## src/rtl/cpu_load_store_unit_if.sv

```systemverilog
// Bus between the load/store unit and data memory: request/ready handshake
// with a separate read-data return qualified by bus_rvalid.
interface cpu_load_store_unit_if #(
   parameter int BITS         = 16,
   parameter int ADDRESS_BITS = 16
);
   localparam int LANES = BITS / 8;

   logic                    bus_valid;
   logic                    bus_ready;
   logic                    bus_we;
   logic [ADDRESS_BITS-1:0] bus_addr;
   logic [BITS-1:0]         bus_wdata;
   logic [LANES-1:0]        bus_wmask;
   logic [BITS-1:0]         bus_rdata;
   logic                    bus_rvalid;

   modport master (
      output bus_valid, bus_we, bus_addr, bus_wdata, bus_wmask,
      input  bus_ready, bus_rdata, bus_rvalid
   );

   modport slave (
      input  bus_valid, bus_we, bus_addr, bus_wdata, bus_wmask,
      output bus_ready, bus_rdata, bus_rvalid
   );
endinterface

```

## src/rtl/cpu_load_store_unit.sv

```systemverilog
// Load/store unit: posted stores through a small FIFO, blocking loads that
// wait for the store buffer to drain before issuing a bus read.
//
// state   | meaning
// --------+-------------------------------------------------------------
// IDLE    | accepting requests; FIFO head drained to the bus if present
// DRAIN   | load captured, still emptying posted stores ahead of it
// LD_ADDR | read request on the bus, waiting for bus_ready
// LD_DATA | read accepted, waiting for bus_rvalid
module cpu_load_store_unit #(
   parameter int BITS         = 16,
   parameter int ADDRESS_BITS = 16,
   parameter int STORE_DEPTH  = 2
) (
   input  logic                         CLK,
   input  logic                         RSTb,
   input  logic                         load_req,
   input  logic                         store_req,
   input  logic                         byte_op,
   input  logic [ADDRESS_BITS-1:0]      addr,
   input  logic [BITS-1:0]              wdata,
   output logic                         stall,
   output logic [BITS-1:0]              load_data,
   output logic                         load_valid,
   output logic [$clog2(STORE_DEPTH):0] store_count,
   cpu_load_store_unit_if.master        bus
);

   localparam int LANES = BITS / 8;
   localparam int LB    = $clog2(LANES);
   localparam int CW    = $clog2(STORE_DEPTH) + 1;
   localparam int PW    = (STORE_DEPTH > 1) ? $clog2(STORE_DEPTH) : 1;

   localparam logic [1:0] S_IDLE    = 2'd0;
   localparam logic [1:0] S_DRAIN   = 2'd1;
   localparam logic [1:0] S_LD_ADDR = 2'd2;
   localparam logic [1:0] S_LD_DATA = 2'd3;

   logic [1:0]              state;
   logic [CW-1:0]           count;
   logic [CW-1:0]           count_next;
   logic [PW-1:0]           wr_ptr;
   logic [PW-1:0]           rd_ptr;

   logic [ADDRESS_BITS-1:0] fifo_addr  [STORE_DEPTH];
   logic [BITS-1:0]         fifo_data  [STORE_DEPTH];
   logic [LANES-1:0]        fifo_mask  [STORE_DEPTH];

   logic [ADDRESS_BITS-1:0] ld_addr;
   logic [LB-1:0]           ld_lane;
   logic                    ld_byte;

   logic                    push;
   logic                    pop;
   logic                    load_acc;
   logic                    fifo_on_bus;
   logic [LB-1:0]           lane;
   logic [ADDRESS_BITS-1:0] word_addr;
   logic [BITS-1:0]         st_data;
   logic [LANES-1:0]        st_mask;
   logic [BITS-1:0]         rd_shift;
   logic [BITS-1:0]         rd_result;

   function automatic logic [PW-1:0] ptr_inc(input logic [PW-1:0] p);
      return (p == PW'(STORE_DEPTH - 1)) ? '0 : p + PW'(1);
   endfunction

   assign lane      = addr[LB-1:0];
   assign word_addr = addr >> LB;
   assign st_data   = byte_op ? ({{(BITS-8){1'b0}}, wdata[7:0]} << {lane, 3'b000}) : wdata;
   assign st_mask   = byte_op ? (LANES'(1) << lane) : {LANES{1'b1}};

   // A pop in the same cycle does not free a slot for a waiting store.
   assign stall    = (state != S_IDLE) | (store_req & (count == CW'(STORE_DEPTH)));
   assign push     = store_req & ~stall;
   assign load_acc = load_req & ~store_req & ~stall;

   assign fifo_on_bus = ((state == S_IDLE) || (state == S_DRAIN)) && (count != '0);
   assign pop         = fifo_on_bus & bus.bus_ready;

   always_comb begin
      count_next = count;
      if (push && !pop)
         count_next = count + CW'(1);
      else if (pop && !push)
         count_next = count - CW'(1);
   end

   assign store_count = count;

   always_comb begin
      bus.bus_valid = 1'b0;
      bus.bus_we    = 1'b0;
      bus.bus_addr  = '0;
      bus.bus_wdata = '0;
      bus.bus_wmask = '0;
      if (state == S_LD_ADDR) begin
         bus.bus_valid = 1'b1;
         bus.bus_addr  = ld_addr;
      end else if (fifo_on_bus) begin
         bus.bus_valid = 1'b1;
         bus.bus_we    = 1'b1;
         bus.bus_addr  = fifo_addr[rd_ptr];
         bus.bus_wdata = fifo_data[rd_ptr];
         bus.bus_wmask = fifo_mask[rd_ptr];
      end
   end

   assign rd_shift  = bus.bus_rdata >> {ld_lane, 3'b000};
   assign rd_result = ld_byte ? {{(BITS-8){1'b0}}, rd_shift[7:0]} : bus.bus_rdata;

   // Storage needs no reset: entries are only visible when count says so.
   always_ff @(posedge CLK) begin
      if (push) begin
         fifo_addr[wr_ptr] <= word_addr;
         fifo_data[wr_ptr] <= st_data;
         fifo_mask[wr_ptr] <= st_mask;
      end
   end

   always_ff @(posedge CLK or negedge RSTb) begin
      if (!RSTb) begin
         count  <= '0;
         wr_ptr <= '0;
         rd_ptr <= '0;
      end else begin
         count <= count_next;
         if (push)
            wr_ptr <= ptr_inc(wr_ptr);
         if (pop)
            rd_ptr <= ptr_inc(rd_ptr);
      end
   end

   always_ff @(posedge CLK or negedge RSTb) begin
      if (!RSTb) begin
         state      <= S_IDLE;
         ld_addr    <= '0;
         ld_lane    <= '0;
         ld_byte    <= 1'b0;
         load_data  <= '0;
         load_valid <= 1'b0;
      end else begin
         load_valid <= 1'b0;
         case (state)
            S_IDLE: begin
               if (load_acc) begin
                  ld_addr <= word_addr;
                  ld_lane <= lane;
                  ld_byte <= byte_op;
                  state   <= (count_next != '0) ? S_DRAIN : S_LD_ADDR;
               end
            end
            S_DRAIN: begin
               if (count_next == '0)
                  state <= S_LD_ADDR;
            end
            S_LD_ADDR: begin
               if (bus.bus_ready)
                  state <= S_LD_DATA;
            end
            S_LD_DATA: begin
               if (bus.bus_rvalid) begin
                  load_data  <= rd_result;
                  load_valid <= 1'b1;
                  state      <= S_IDLE;
               end
            end
            default: state <= S_IDLE;
         endcase
      end
   end

endmodule

```

## src/flat_wrapper.sv

```systemverilog
// flat-port wrapper written by rule: the top's interface ports become plain ports
module cpu_load_store_unit_flat 
#(
   parameter int BITS         = 16,
   parameter int ADDRESS_BITS = 16,
   parameter int STORE_DEPTH  = 2
)
  (CLK, RSTb, load_req, store_req, byte_op, addr, wdata, stall, load_data, load_valid, store_count, bus_bus_valid, bus_bus_we, bus_bus_addr, bus_bus_wdata, bus_bus_wmask, bus_bus_ready, bus_bus_rdata, bus_bus_rvalid);
  cpu_load_store_unit_if #(.BITS(BITS), .ADDRESS_BITS(ADDRESS_BITS)) bus_i ();
  input  logic CLK;
  input  logic RSTb;
  input  logic load_req;
  input  logic store_req;
  input  logic byte_op;
  input  logic [ADDRESS_BITS-1:0] addr;
  input  logic [BITS-1:0] wdata;
  output logic stall;
  output logic [BITS-1:0] load_data;
  output logic load_valid;
  output logic [$clog2(STORE_DEPTH):0] store_count;
  output wire logic [$bits(bus_i.bus_valid)-1:0] bus_bus_valid;
  output wire logic [$bits(bus_i.bus_we)-1:0] bus_bus_we;
  output wire logic [$bits(bus_i.bus_addr)-1:0] bus_bus_addr;
  output wire logic [$bits(bus_i.bus_wdata)-1:0] bus_bus_wdata;
  output wire logic [$bits(bus_i.bus_wmask)-1:0] bus_bus_wmask;
  input wire logic [$bits(bus_i.bus_ready)-1:0] bus_bus_ready;
  input wire logic [$bits(bus_i.bus_rdata)-1:0] bus_bus_rdata;
  input wire logic [$bits(bus_i.bus_rvalid)-1:0] bus_bus_rvalid;
  assign bus_bus_valid = bus_i.bus_valid;
  assign bus_bus_we = bus_i.bus_we;
  assign bus_bus_addr = bus_i.bus_addr;
  assign bus_bus_wdata = bus_i.bus_wdata;
  assign bus_bus_wmask = bus_i.bus_wmask;
  assign bus_i.bus_ready = bus_bus_ready;
  assign bus_i.bus_rdata = bus_bus_rdata;
  assign bus_i.bus_rvalid = bus_bus_rvalid;
  cpu_load_store_unit #(.BITS(BITS), .ADDRESS_BITS(ADDRESS_BITS), .STORE_DEPTH(STORE_DEPTH)) u_core (.CLK(CLK), .RSTb(RSTb), .load_req(load_req), .store_req(store_req), .byte_op(byte_op), .addr(addr), .wdata(wdata), .stall(stall), .load_data(load_data), .load_valid(load_valid), .store_count(store_count), .bus(bus_i));
endmodule
```

## config.mk

```make
export PLATFORM = ihp-sg13g2
export DESIGN_NAME = cpu_load_store_unit_flat
export DESIGN_NICKNAME = d
export VERILOG_FILES = /design/src/rtl/cpu_load_store_unit_if.sv /design/src/rtl/cpu_load_store_unit.sv /design/src/flat_wrapper.sv
export SDC_FILE = /design/constraint.sdc
export NUM_CORES = 1
export LEC_CHECK = 0
export ABC_AREA = 1
export BUFFER_PORTS_ARGS = -buffer_cell sg13g2_buf_2
export CAP_MARGIN = 10
export CORE_MARGIN = 35
export CORE_UTILIZATION = 46
export CTS_CLUSTER_SIZE = 4
export DETAILED_ROUTE_END_ITERATION = 16
export PLACE_DENSITY = 0.78
export SYNTH_ARGS = -nofsm -noshare
export SYNTH_HDL_FRONTEND = slang
export SYNTH_SLANG_ARGS = --single-unit
```

## constraint.sdc

```tcl
create_clock -name CLK -period 1.14 [get_ports CLK]
set_input_delay 0.114 -clock CLK [delete_from_list [all_inputs] [get_ports CLK]]
set_output_delay 0.114 -clock CLK [all_outputs]
set_load 0.05 [all_outputs]
```

# Word-level counts from Yosys, hierarchy flattened
# Memory sizes are Yosys's and may differ from the RTL's.
# Cells that the tools add are included.
[word_totals] output_inout_bits=56 mem_bits_rw=66 reg_bits=40 n_memories=3
[classes] bitwise_logic=8 n_addsub=4 n_eq_ne=8 reduce_logical=14 shifts=3 muxes=26
[memory_table] memory="u_core.fifo_data" words=2 word_bits=16 rd=1 rd_ports_with_merged_regs=0 wr=1 line_no="cpu_load_store_unit.sv:46" source="logic [BITS-1:0] fifo_data [STORE_DEPTH];"
[memory_table] memory="u_core.fifo_addr" words=2 word_bits=15 rd=1 rd_ports_with_merged_regs=0 wr=1 line_no="cpu_load_store_unit.sv:45" source="logic [ADDRESS_BITS-1:0] fifo_addr [STORE_DEPTH];"
[memory_table] memory="u_core.fifo_mask" words=2 word_bits=2 rd=1 rd_ports_with_merged_regs=0 wr=1 line_no="cpu_load_store_unit.sv:47" source="logic [LANES-1:0] fifo_mask [STORE_DEPTH];"
[ops] operator="16-bit 2-to-1 mux" n=6
[ops] operator="2-bit 2-to-1 mux" n=10
[ops] operator="8-bit by 4-bit left shift with 16-bit output" n=1
[ops] operator="16-bit by 4-bit right shift with 8-bit output" n=1
[ops] operator="1-bit 2-to-1 mux" n=9
[ops] operator="2-bit case mux with 4 select lines" n=1
[ops] operator="2-bit equality test (second input constant)" n=3
[ops] operator="2-bit != test (second input constant)" n=3
[ops] operator="2-bit nonzero test" n=3
[ops] operator="1-bit bitwise AND" n=5
[ops] operator="2-bit zero test" n=2
[ops] operator="2-bit AND reduction" n=2
[ops] operator="4-bit AND reduction" n=1
[ops] operator="1-bit logical AND" n=3
[ops] operator="1-bit adder (second input constant)" n=2
[ops] operator="2-bit by 1-bit adder with 2-bit output (second input constant)" n=1
[ops] operator="2-bit by 1-bit equality test with 1-bit output (second input constant)" n=1
[ops] operator="1-bit zero test" n=2
[ops] operator="2-bit by 1-bit != test with 1-bit output (second input constant)" n=1
[ops] operator="1-bit NOT" n=2
[ops] operator="1-bit by 1-bit left shift with 2-bit output (first input constant)" n=1
[ops] operator="2-bit by 1-bit subtractor with 2-bit output (second input constant)" n=1
[ops] operator="1-bit logical OR" n=1
[ops] operator="1-bit OR" n=1

# Longest topological paths before layout
# Gate-level depths: netlist (run 1).
[logic_depth] word_depth=13 ltp_mapped=14 mapped_depth_nobuf=13

# Worst setup path before layout (run 1)
# OpenSTA, ideal clock, no wires.
[synth_timing] path_type="register to output" from="register u_core.count[0] (netlist: u_core.store_count[0])" to="output bus_bus_wdata[0]" path_stages_with_launch=7 n_path_buf=2 setup_slack_ns=-0.232 t_arrival_ns=1.258 cell_sequence="dfrbpq_1 > nor2_1 > nor2_1 > buf_2 > inv_1 > buf_1 > nor2_1"
[synth_via] elab_chain_cells=4
[synth_lines] item="start: declaration" line_no="cpu_load_store_unit.sv:40" source="logic [CW-1:0] count;"
[synth_lines] item="start signal: assignment" line_no="cpu_load_store_unit.sv:127" source="count <= count_next;"
[synth_lines] item="2-bit nonzero test" line_no="cpu_load_store_unit.sv:78" source="assign fifo_on_bus = ((state == S_IDLE) || (state == S_DRAIN)) && (count != '0);"
[synth_lines] item="1-bit logical AND" line_no="cpu_load_store_unit.sv:78"
[synth_lines] item="16-bit 2-to-1 mux" line_no="cpu_load_store_unit.sv:100" source="end else if (fifo_on_bus) begin"
[synth_lines] item="16-bit 2-to-1 mux" line_no="cpu_load_store_unit.sv:97" source="if (state == S_LD_ADDR) begin"
[synth_lines] item="end: declaration" line_no="flat_wrapper.sv:24" source="output wire logic [$bits(bus_i.bus_wdata)-1:0] bus_bus_wdata;"
# Every way passes these cells.

# Worst setup path after layout (run 1)
[layout_timing] from="register u_core.rd_ptr" to="output bus_bus_addr[5]"
[layout_via] elab_chain_cells=3
[layout_lines] item="start: declaration" line_no="cpu_load_store_unit.sv:43" source="logic [PW-1:0] rd_ptr;"
[layout_lines] item="start signal: assignment" line_no="cpu_load_store_unit.sv:131" source="rd_ptr <= ptr_inc(rd_ptr);"
[layout_lines] item="memory read 2 x 15 bit"
[layout_lines] item="16-bit 2-to-1 mux" line_no="cpu_load_store_unit.sv:100"
[layout_lines] item="16-bit 2-to-1 mux" line_no="cpu_load_store_unit.sv:97"
[layout_lines] item="end: declaration" line_no="flat_wrapper.sv:23" source="output wire logic [$bits(bus_i.bus_addr)-1:0] bus_bus_addr;"
# Every way passes these cells.

==> results.txt, run 1 <==
Hpwl dp = 16800 µm
Post-synthesis sequential area ratio = 0.562
Initial DRC Count = 283
Clk pin slew, worst setup/hold paths = 0.03 ns
Initial antenna violation count = 0
Skew final = 0.0139 ns
Clock latency reported for the late side of the worst-skew pair = 0.30 ns
Clock share of power = 0.155
# fillers = 822
Yosys warns = 1
CP max FO = 6
Setup crit start kind = register
Netlist cell types = 26
VDD IR max = 20.7 mV
Post-synth top area share = 0.562
CTS root buf = buf_8
P_leak = 492 nW
Fin crit period = 1.24 ns
Port bufs = 109
Tot GR Track Use = 0.0650
Initial core utilization = 0.479
Worst setup path end = bus_bus_addr[5]
Core ar. = 19300 µm²
Tightest Hold Check Type = in2reg
CTS tree = done
Comb power frac = 0.455
TritonCTS Buffers = 17
Internal power = 0.0137 W
Top_reg_cell synth = dfrbpq_1
R2R Setup Slk = -0.09 ns
Share of post-route cells with drive strength above 1 = 0.294
Antenna Nets Post-Route = 0
Worst slew margin = 0.909
Avg Cell Area, Syn = 16.0 µm²
Drt drc = 0
Via/cell ratio = 5.47
Top cells by area, synth = dfrbpq_1 56%, nand2_1 7.9%, o21ai_1 7.7%
Net Sw Power = 0.00673 W
First-pass iteration count of the detailed router = 4
Syn Inst Count = 579
Detailed-route wire length per cell = 26.1 µm
CTS H-tree lvls = 4
Critical path class = reg2out
First-pass GRT wire length = 33600 µm
CTS max path bufs = 2
Fmax = 0.807 GHz
Commonest cells in the netlist = 106 x dfrbpq_1, 100 x nand2_1, 78 x o21ai_1
Slew @ Worst Pin = 0.227 ns
Pwr per Cell Area = 1500 nW/µm²
Status = finished with violations
Max_cap viols = 0
DP Area = 11100 µm²
Sw Ratio = 0.329
FP Rows = 36
Die height = 212 µm
Largest net degree at the start of global routing = 17
Most frequent cell after synthesis = dfrbpq_1
Worst hold slack = 0.0284 ns
Final hold violation count = 0
Worst R2R Start = u_core.store_count[0]
Register-to-Register Path Depth = 15
Final Cell Area = 13600 µm²
Fin. max-slew vios = 0
Final setup viols = 52
Vias in the first global route = 4755
Seq cells post-synth = 106
Antenna cells = 0
Die width = 212 µm
Worst setup margin = -0.0988 ns
CTS Sinks = 106
Crit. Startpoint = u_core.rd_ptr
CP required = 1.03 ns
Top Ports = 111
Worst EP arrival = 1.12 ns
Worst R2R End = u_core.state[0]
Final WL = 22300 µm
Area leader, netlist = dfrbpq_1
Full die area = 44800 µm²
DR vias = 4685
Reg power frac = 0.391
Total gr overflow = 0
RSZ-0062 raised after global routing = true
Synth-to-layout area growth = 47.6%
Final core occ = 0.707
Crit path capture type = output pin
Tap cells = 0
Post-layout nets = 907
GPL Wtd Cong = 0.576
Mapped Area = 9240 µm²
Max-fanout violation count = 1
Final Cycle Share = 1.09
Failing checks = max-fanout violations, negative setup slack
[worst max-delay path, cell delays in order, from the launching register on]
cell	delay [ns]
dfrbpq_2	0.22
buf_8	0.10
buf_1	0.08
o21ai_1	0.15
nand2_2	0.07
o21ai_1	0.06
buf_4	0.16
[cell type report]
type	count	area (µm²)	share of cell area
clock buffer	17	749	0.0550
clock inverter	6	32.7	0.00240
inverter	76	457	0.0335
multi-input combinational	360	3470	0.254
sequential	106	5200	0.382
tie	67	486	0.0357
timing repair buffer	224	3240	0.237
[state kept, by name, summed over array words and instances (netlist names)]
name	flops
u_core.fifo_addr	30
u_core.fifo_data	32
u_core.fifo_mask	4
u_core.ld_addr	15
u_core.ld_byte	1
u_core.ld_lane	1
u_core.load_data	16
u_core.load_valid	1
u_core.rd_ptr	1
u_core.state	2
u_core.store_count	2
u_core.wr_ptr	1
[cell families after synthesis]
kind of cell           Yosys count  synth area share
AO/OA/AOI/OAI                  148             0.150
XOR/XNOR                         3           0.00471
buffers and inverters          111            0.0809
flip-flops                     106             0.562
multiplexers                    22            0.0432
other                            2           0.00157
AND/OR/NAND/NOR                187             0.158
[through the flow]
stage / setup slack (ns) / TNS [ns] / total power (W) / std cells
after CTS: -0.107 / -1.93 / 0.0200 / 849
after global placement: 0.00599 / 0 / 0.0146 / 790
after floorplan: -0.0437 / -0.0844 / 0.0126 / 644
after global routing: -0.182 / -6.82 / 0.0214 / 856
after detailed placement: -0.0450 / -0.331 / 0.0148 / 790
final: -0.0988 / -2.18 / 0.0205 / 856
[repair_timing]
item                                    4_1_cts  5_1_grt
endpoints found under the setup margin       37      105
hold endpoints to repair                     33        4
hold buffers                                 20        4
gates resized for setup                     144       35
setup buffers                                16        4
pin swaps                                    27        8
[power by group through the flow]
stage / Clock [W] / Combinational [W] / Sequential [W]
2_1_floorplan: 0 / 0.00423 / 0.00836
3_3_place_gp: 0 / 0.00664 / 0.00795
3_5_place_dp: 0 / 0.00684 / 0.00801
4_1_cts: 0.00321 / 0.00882 / 0.00798
5_1_grt: 0.00334 / 0.00995 / 0.00810
6_report: 0.00317 / 0.00930 / 0.00799
[routing by layer]
layer | vias up | routed length, µm | track usage | part of all wire
Metal1 | 2439 | - | - | -
Metal2 | 2122 | 12100 | 0.166 | 0.54
Metal3 | 124 | 9620 | 0.100 | 0.43
Metal4 | 0 | 643 | 0.000769 | 0.029
Metal5 | - | 0 | 0 | 0
[cells in the final DEF, fill, tap and decap left out]
cell type,netlist,layout
dfrbpq_1,106,101
buf_2,10,87
o21ai_1,78,78
inv_1,73,77
nand2_1,100,77
tiehi,1,66
buf_8,0,46
a21oi_1,51,41
nor2_1,46,33
buf_1,22,33
nand2_2,8,31
buf_4,2,27
buf_16,1,24
dlygate4sd3_1,0,24
mux2_1,22,22
a22oi_1,17,17
nor2_2,2,15
nand3_1,13,13
a21oi_2,1,11
nor2b_1,9,9
nand2b_1,8,8
dfrbpq_2,0,5
inv_2,2,2
inv_4,1,2
xnor2_1,2,2
inv_16,0,1
nor3_2,1,1
a21o_1,1,1
xor2_1,1,1
tielo,1,1
[worst min path at each step]
stage / slack, ns / end / depth (start not counted) / startpoint
6_report: 0.03 / u_core.fifo_addr[0][1] / 3 / addr[2]
4_1_cts: 0.005 / u_core.ld_addr[3] / 3 / addr[4]
3_3_place_gp: 0.28 / u_core.fifo_addr[1][14] / 2 / u_core.fifo_addr[1][14]
2_1_floorplan: 0.21 / u_core.ld_addr[0] / 0 / RSTb
3_5_place_dp: 0.29 / u_core.ld_addr[8] / 2 / u_core.ld_addr[8]
5_1_grt: 0.001 / u_core.load_data[4] / 3 / bus_bus_rdata[4]
Power figures use the tool's default switching activity.
==> inputs of run 2 (changes only) <==
- ABC_CLOCK_PERIOD_IN_PS: default -> 1140
- CORE_ASPECT_RATIO: default -> 1.5
- PLACE_DENSITY: 0.78 -> 0.71
==> results.txt, run 2 (synthesized netlist as in run 1, its figures left out) <==
Leading cell types in the layout, fill and taps excluded = 101 x dfrbpq_1, 92 x buf_2, 85 x nand2_1, 78 x inv_1, 78 x o21ai_1
Clock latency reported for the late side of the worst-skew pair = 0.29 ns
Vias in the first global route = 4838
Fin crit period = 1.26 ns
Tightest Hold Check Type = in2reg
CP required = 1.03 ns
Final setup viols = 63
Setup crit start kind = register
Die width = 186 µm
Post-layout nets = 914
Tot GR Track Use = 0.0651
Hpwl dp = 17300 µm
Worst slew margin = 0.901
GPL Wtd Cong = 0.597
Share of post-route cells with drive strength above 1 = 0.276
DR vias = 4693
CTS Sinks = 106
First-pass GRT wire length = 33100 µm
Synth-to-layout area growth = 44.5%
CTS max path bufs = 2
Max-fanout violation count = 1
Worst EP arrival = 1.14 ns
Antenna cells = 0
Final hold violation count = 0
Worst setup margin = -0.117 ns
Via/cell ratio = 5.38
Failing checks = max-fanout violations, negative setup slack
# fillers = 943
Most common cell after layout, fill and taps aside = dfrbpq_1
Tap cells = 0
CTS H-tree lvls = 4
Final WL = 22100 µm
Largest register FFs = 32
Crit path capture type = output pin
Fin. max-slew vios = 0
TritonCTS Buffers = 17
Drt drc = 0
Most flop-heavy register = u_core.fifo_data
Biggest regs = u_core.fifo_data x32, u_core.fifo_addr x30, u_core.load_data x16
CTS tree = done
Fmax = 0.795 GHz
Core ar. = 19600 µm²
Initial core utilization = 0.471
Largest net degree at the start of global routing = 17
Slew @ Worst Pin = 0.247 ns
Clk pin slew, worst setup/hold paths = 0.03 ns
Pwr per Cell Area = 1480 nW/µm²
P_leak = 503 nW
Port bufs = 109
Final Cycle Share = 1.10
CP max FO = 5
Antenna Nets Post-Route = 0
VDD IR max = 20.8 mV
Cells along the critical path = buf_8, nor2_2, inv_4, buf_2, o21ai_1, buf_4
Initial antenna violation count = 0
First-pass iteration count of the detailed router = 4
DP Area = 11200 µm²
FP Rows = 45
Die height = 244 µm
Top Ports = 111
CP peak stage delay = 0.19 ns
Critical path class = reg2out
Slowest CP cell = dfrbpq_2
Final Cell Area = 13300 µm²
CTS root buf = buf_8
Status = finished with violations
Skew final = 0.00822 ns
Total gr overflow = 0
Worst hold stages = 3
Setup WS pre-CTS = -0.0308 ns
Max_cap viols = 0
Register-to-Register Path Depth = 12
Initial DRC Count = 197
RSZ-0062 raised after global routing = true
Detailed-route wire length per cell = 25.3 µm
Full die area = 45200 µm²
-- run 2: cell types whose count changed in the layout (fill, tap and decap cells not counted), sizes merged --
cell / delta
dlygate4sd3: -6
buf: +22
-- run 2: routing by layer --
metal / track usage / vias to the layer above / wire, µm
Metal4: 0 / 2 / 591
Metal2: 0.167 / 2121 / 12200
Metal1: - / 2461 / -
Metal5: 0 / - / 1
Metal3: 0.0998 / 109 / 9310
-- run 2: worst paths after layout --
| check | startpoint | to | slack, ns |
|---|---|---|---|
| worst max-delay path | u_core.state[0] | bus_bus_addr[1] | -0.12 |
| worst min-delay path | addr[2] | u_core.fifo_addr[0][1] | 0.02 |
| worst max register to register | u_core.state[1] | u_core.fifo_addr[0][8] | -0.10 |
| worst min register to register | u_core.ld_addr[14] | u_core.ld_addr[14] | 0.29 |
| max in group asynchronous | RSTb | u_core.ld_addr[13] | 0.75 |
| min in group asynchronous | RSTb | u_core.load_data[3] | 0.06 |
-- run 2: metrics by stage --
step / utilization / TNS, ns / hold WS (ns) / cells / power [W]
2_1_floorplan: - / -0.0844 / 0.211 / 644 / 0.0126
3_5_place_dp: 0.571 / -0.165 / 0.282 / 791 / 0.0150
6_report: 0.681 / -3.44 / 0.0170 / 872 / 0.0198
3_3_place_gp: 0.571 / 0 / 0.279 / 791 / 0.0148
4_1_cts: 0.660 / -4.69 / 0.000214 / 857 / 0.0194
5_1_grt: 0.681 / -8.89 / 0.00316 / 872 / 0.0208
-- run 2: cell type report --
cell class,instances,area (µm²),area share
multi-input combinational,360,3400,0.255
inverter,76,428,0.0321
clock inverter,6,32.7,0.00245
timing repair buffer,231,2980,0.223
clock buffer,26,815,0.0610
tie,67,486,0.0364
sequential,106,5200,0.390
-- run 2: critical path, delay by kind of cell (launching register included) --
kind / cells / cell delay (ns)
compound gates: 1 / 0.15
flops: 1 / 0.19
simple gates: 1 / 0.10
buf+inv: 4 / 0.40
-- run 2: where the power goes --
part | switching [W] | internal, W | total [W]
combinational | 0.00494 | 0.00360 | 0.00853
sequential | 0.000492 | 0.00746 | 0.00795
clock | 0.00108 | 0.00220 | 0.00329
-- run 2: timing repair --
action / in CTS / in global routing
endpoints found under the hold margin: 27 / 1
endpoints found under the setup margin: 55 / 123
pin swaps: 10 / 12
resized for setup: 89 / 43
hold buffers: 17 / 1
setup buffers: 18 / 14
==> inputs of run 3 (changes only) <==
- BUFFER_PORTS_ARGS: -buffer_cell sg13g2_buf_2 -> default
- CTS_CLUSTER_SIZE: 4 -> 6
- DONT_BUFFER_PORTS: default -> 1
- PLACE_DENSITY: 0.71 -> 0.64
==> results.txt, run 3 (synthesized netlist as in run 1, its figures left out) <==
P_leak = 506 nW
CTS tree = done
Via/cell ratio = 5.62
Failing checks = max-fanout violations, negative setup slack
R2R Setup Slk = -0.14 ns
Max-fanout violation count = 2
Full die area = 45200 µm²
Drt drc = 0
VDD IR max = 23.6 mV
CTS Sinks = 106
CP required = 1.32 ns
Setup WS pre-CTS = -0.0402 ns
Die width = 186 µm
Metal4 wire len = 898 µm
RSZ-0062 raised after global routing = true
TritonCTS Buffers = 17
Max_cap viols = 0
Largest net degree at the start of global routing = 41
Fin. max-slew vios = 0
DRT Metal2 WL = 12300 µm
Critical path class = reg2reg
Leading cell types in the layout, fill and taps excluded = 102 x dfrbpq_1, 78 x o21ai_1, 77 x inv_1, 77 x nand2_1, 66 x tiehi
Final hold violation count = 0
Clock latency reported for the late side of the worst-skew pair = 0.30 ns
Setup crit start kind = register
Most flop-heavy register = u_core.fifo_data
Top Ports = 111
Worst setup margin = -0.142 ns
Synth-to-layout area growth = 49.3%
CP max FO = 6
Initial core utilization = 0.471
Post-layout nets = 866
Largest register FFs = 32
Pwr per Cell Area = 1520 nW/µm²
Antenna Nets Post-Route = 0
Final WL = 23000 µm
Tot GR Track Use = 0.0642
Tightest Hold Check Type = in2reg
CTS root buf = buf_8
Biggest regs = u_core.fifo_data x32, u_core.fifo_addr x30, u_core.load_data x16
First-pass GRT wire length = 32300 µm
FP Rows = 45
Clk pin slew, worst setup/hold paths = 0.03 ns
CTS max path bufs = 2
Tap cells = 0
Port bufs = 0
Skew final = 0.00626 ns
Total gr overflow = 0
Worst slew margin = 0.882
Final Cycle Share = 1.12
Detailed-route wire length per cell = 28.2 µm
Uppermost layer routed = Metal5
Final core occ = 0.704
Initial DRC Count = 237
First-pass iteration count of the detailed router = 4
Core ar. = 19600 µm²
Worst EP arrival = 1.46 ns
Metal3 WL = 9700 µm
Fin crit period = 1.28 ns
Initial antenna violation count = 1
Hpwl dp = 16400 µm
Slew @ Worst Pin = 0.296 ns
Vias in the first global route = 4499
Share of post-route cells with drive strength above 1 = 0.238
Fmax = 0.780 GHz
Antenna cells = 0
Final setup viols = 94
CTS H-tree lvls = 4
DR vias = 4584
Die height = 244 µm
Status = finished with violations
Crit path capture type = register
GPL Wtd Cong = 0.604
Most common cell after layout, fill and taps aside = dfrbpq_1
run 3: changes by cell type in the layout (fill, tap and decap cells not counted), sizes merged:
cell	before	now
buf	239	164
dlygate4sd3	18	36
run 3: cell type report:
type | instances | area, µm²
flip-flops and latches | 106 | 5200
repair buffers | 183 | 3370
tie cells | 67 | 486
inverters | 76 | 434
clock inverters | 6 | 32.7
clock buffers | 17 | 749
multi-input cells | 360 | 3510
fillers | 846 | 5800
run 3: per-stage QoR:
| stage | cell area (µm²) | cells | power (W) | hold WS (ns) | setup TNS (ns) |
|---|---|---|---|---|---|
| after global routing | 13800 | 815 | 0.0219 | 0.00917 | -12.61 |
| after detailed placement | 10900 | 711 | 0.0156 | 0.221 | -0.0759 |
| after CTS | 12800 | 793 | 0.0199 | -0.0872 | -3.21 |
| after global placement | 10800 | 710 | 0.0154 | 0.218 | -0.0131 |
| after floorplan | 9770 | 644 | 0.0126 | 0.211 | -0.0844 |
| final | 13800 | 815 | 0.0209 | 0.0148 | -4.50 |
run 3: worst paths after layout:
kind,startpoint,endpoint,depth (start not counted)
hold / removal,wdata[6],u_core.fifo_data[0][6],3
setup reg to reg,u_core.state[1],u_core.state[1],11
max in group asynchronous,RSTb,u_core.ld_addr[13],2
min in group asynchronous,RSTb,u_core.load_data[3],2
hold reg to reg,u_core.fifo_mask[1][0],u_core.fifo_mask[1][0],2
setup / recovery,u_core.state[1],u_core.state[1],11
run 3: worst max-delay path, stage by stage (launching register included):
cell,delay (ns)
dfrbpq_2,0.22
nor2_2,0.10
buf_2,0.11
buf_1,0.08
nand2_2,0.05
nand2_2,0.05
nand3_1,0.10
nand2_2,0.06
nand3_1,0.16
a21oi_1,0.12
nand2_1,0.06
nand2_1,0.04
run 3: per-layer routing:
layer | vias up | global-route usage
Metal1 | 2355 | -
Metal2 | 2086 | 0.165
Metal3 | 137 | 0.0986
Metal4 | 6 | 0
Metal5 | - | 0
run 3: power breakdown:
| part | switching (W) | internal (W) |
|---|---|---|
| combinational | 0.00466 | 0.00459 |
| sequential | 0.00103 | 0.00746 |
| clock | 0.00108 | 0.00212 |
| total | 0.00678 | 0.0142 |
run 3: timing repair:
item / CTS / global route
endpoints found under the hold margin: 107 / 40
setup buffers: 24 / 23
setup endpoints to repair: 55 / 124
gates resized for setup: 67 / 97
pin swaps: 20 / 21
hold buffers: 35 / 2
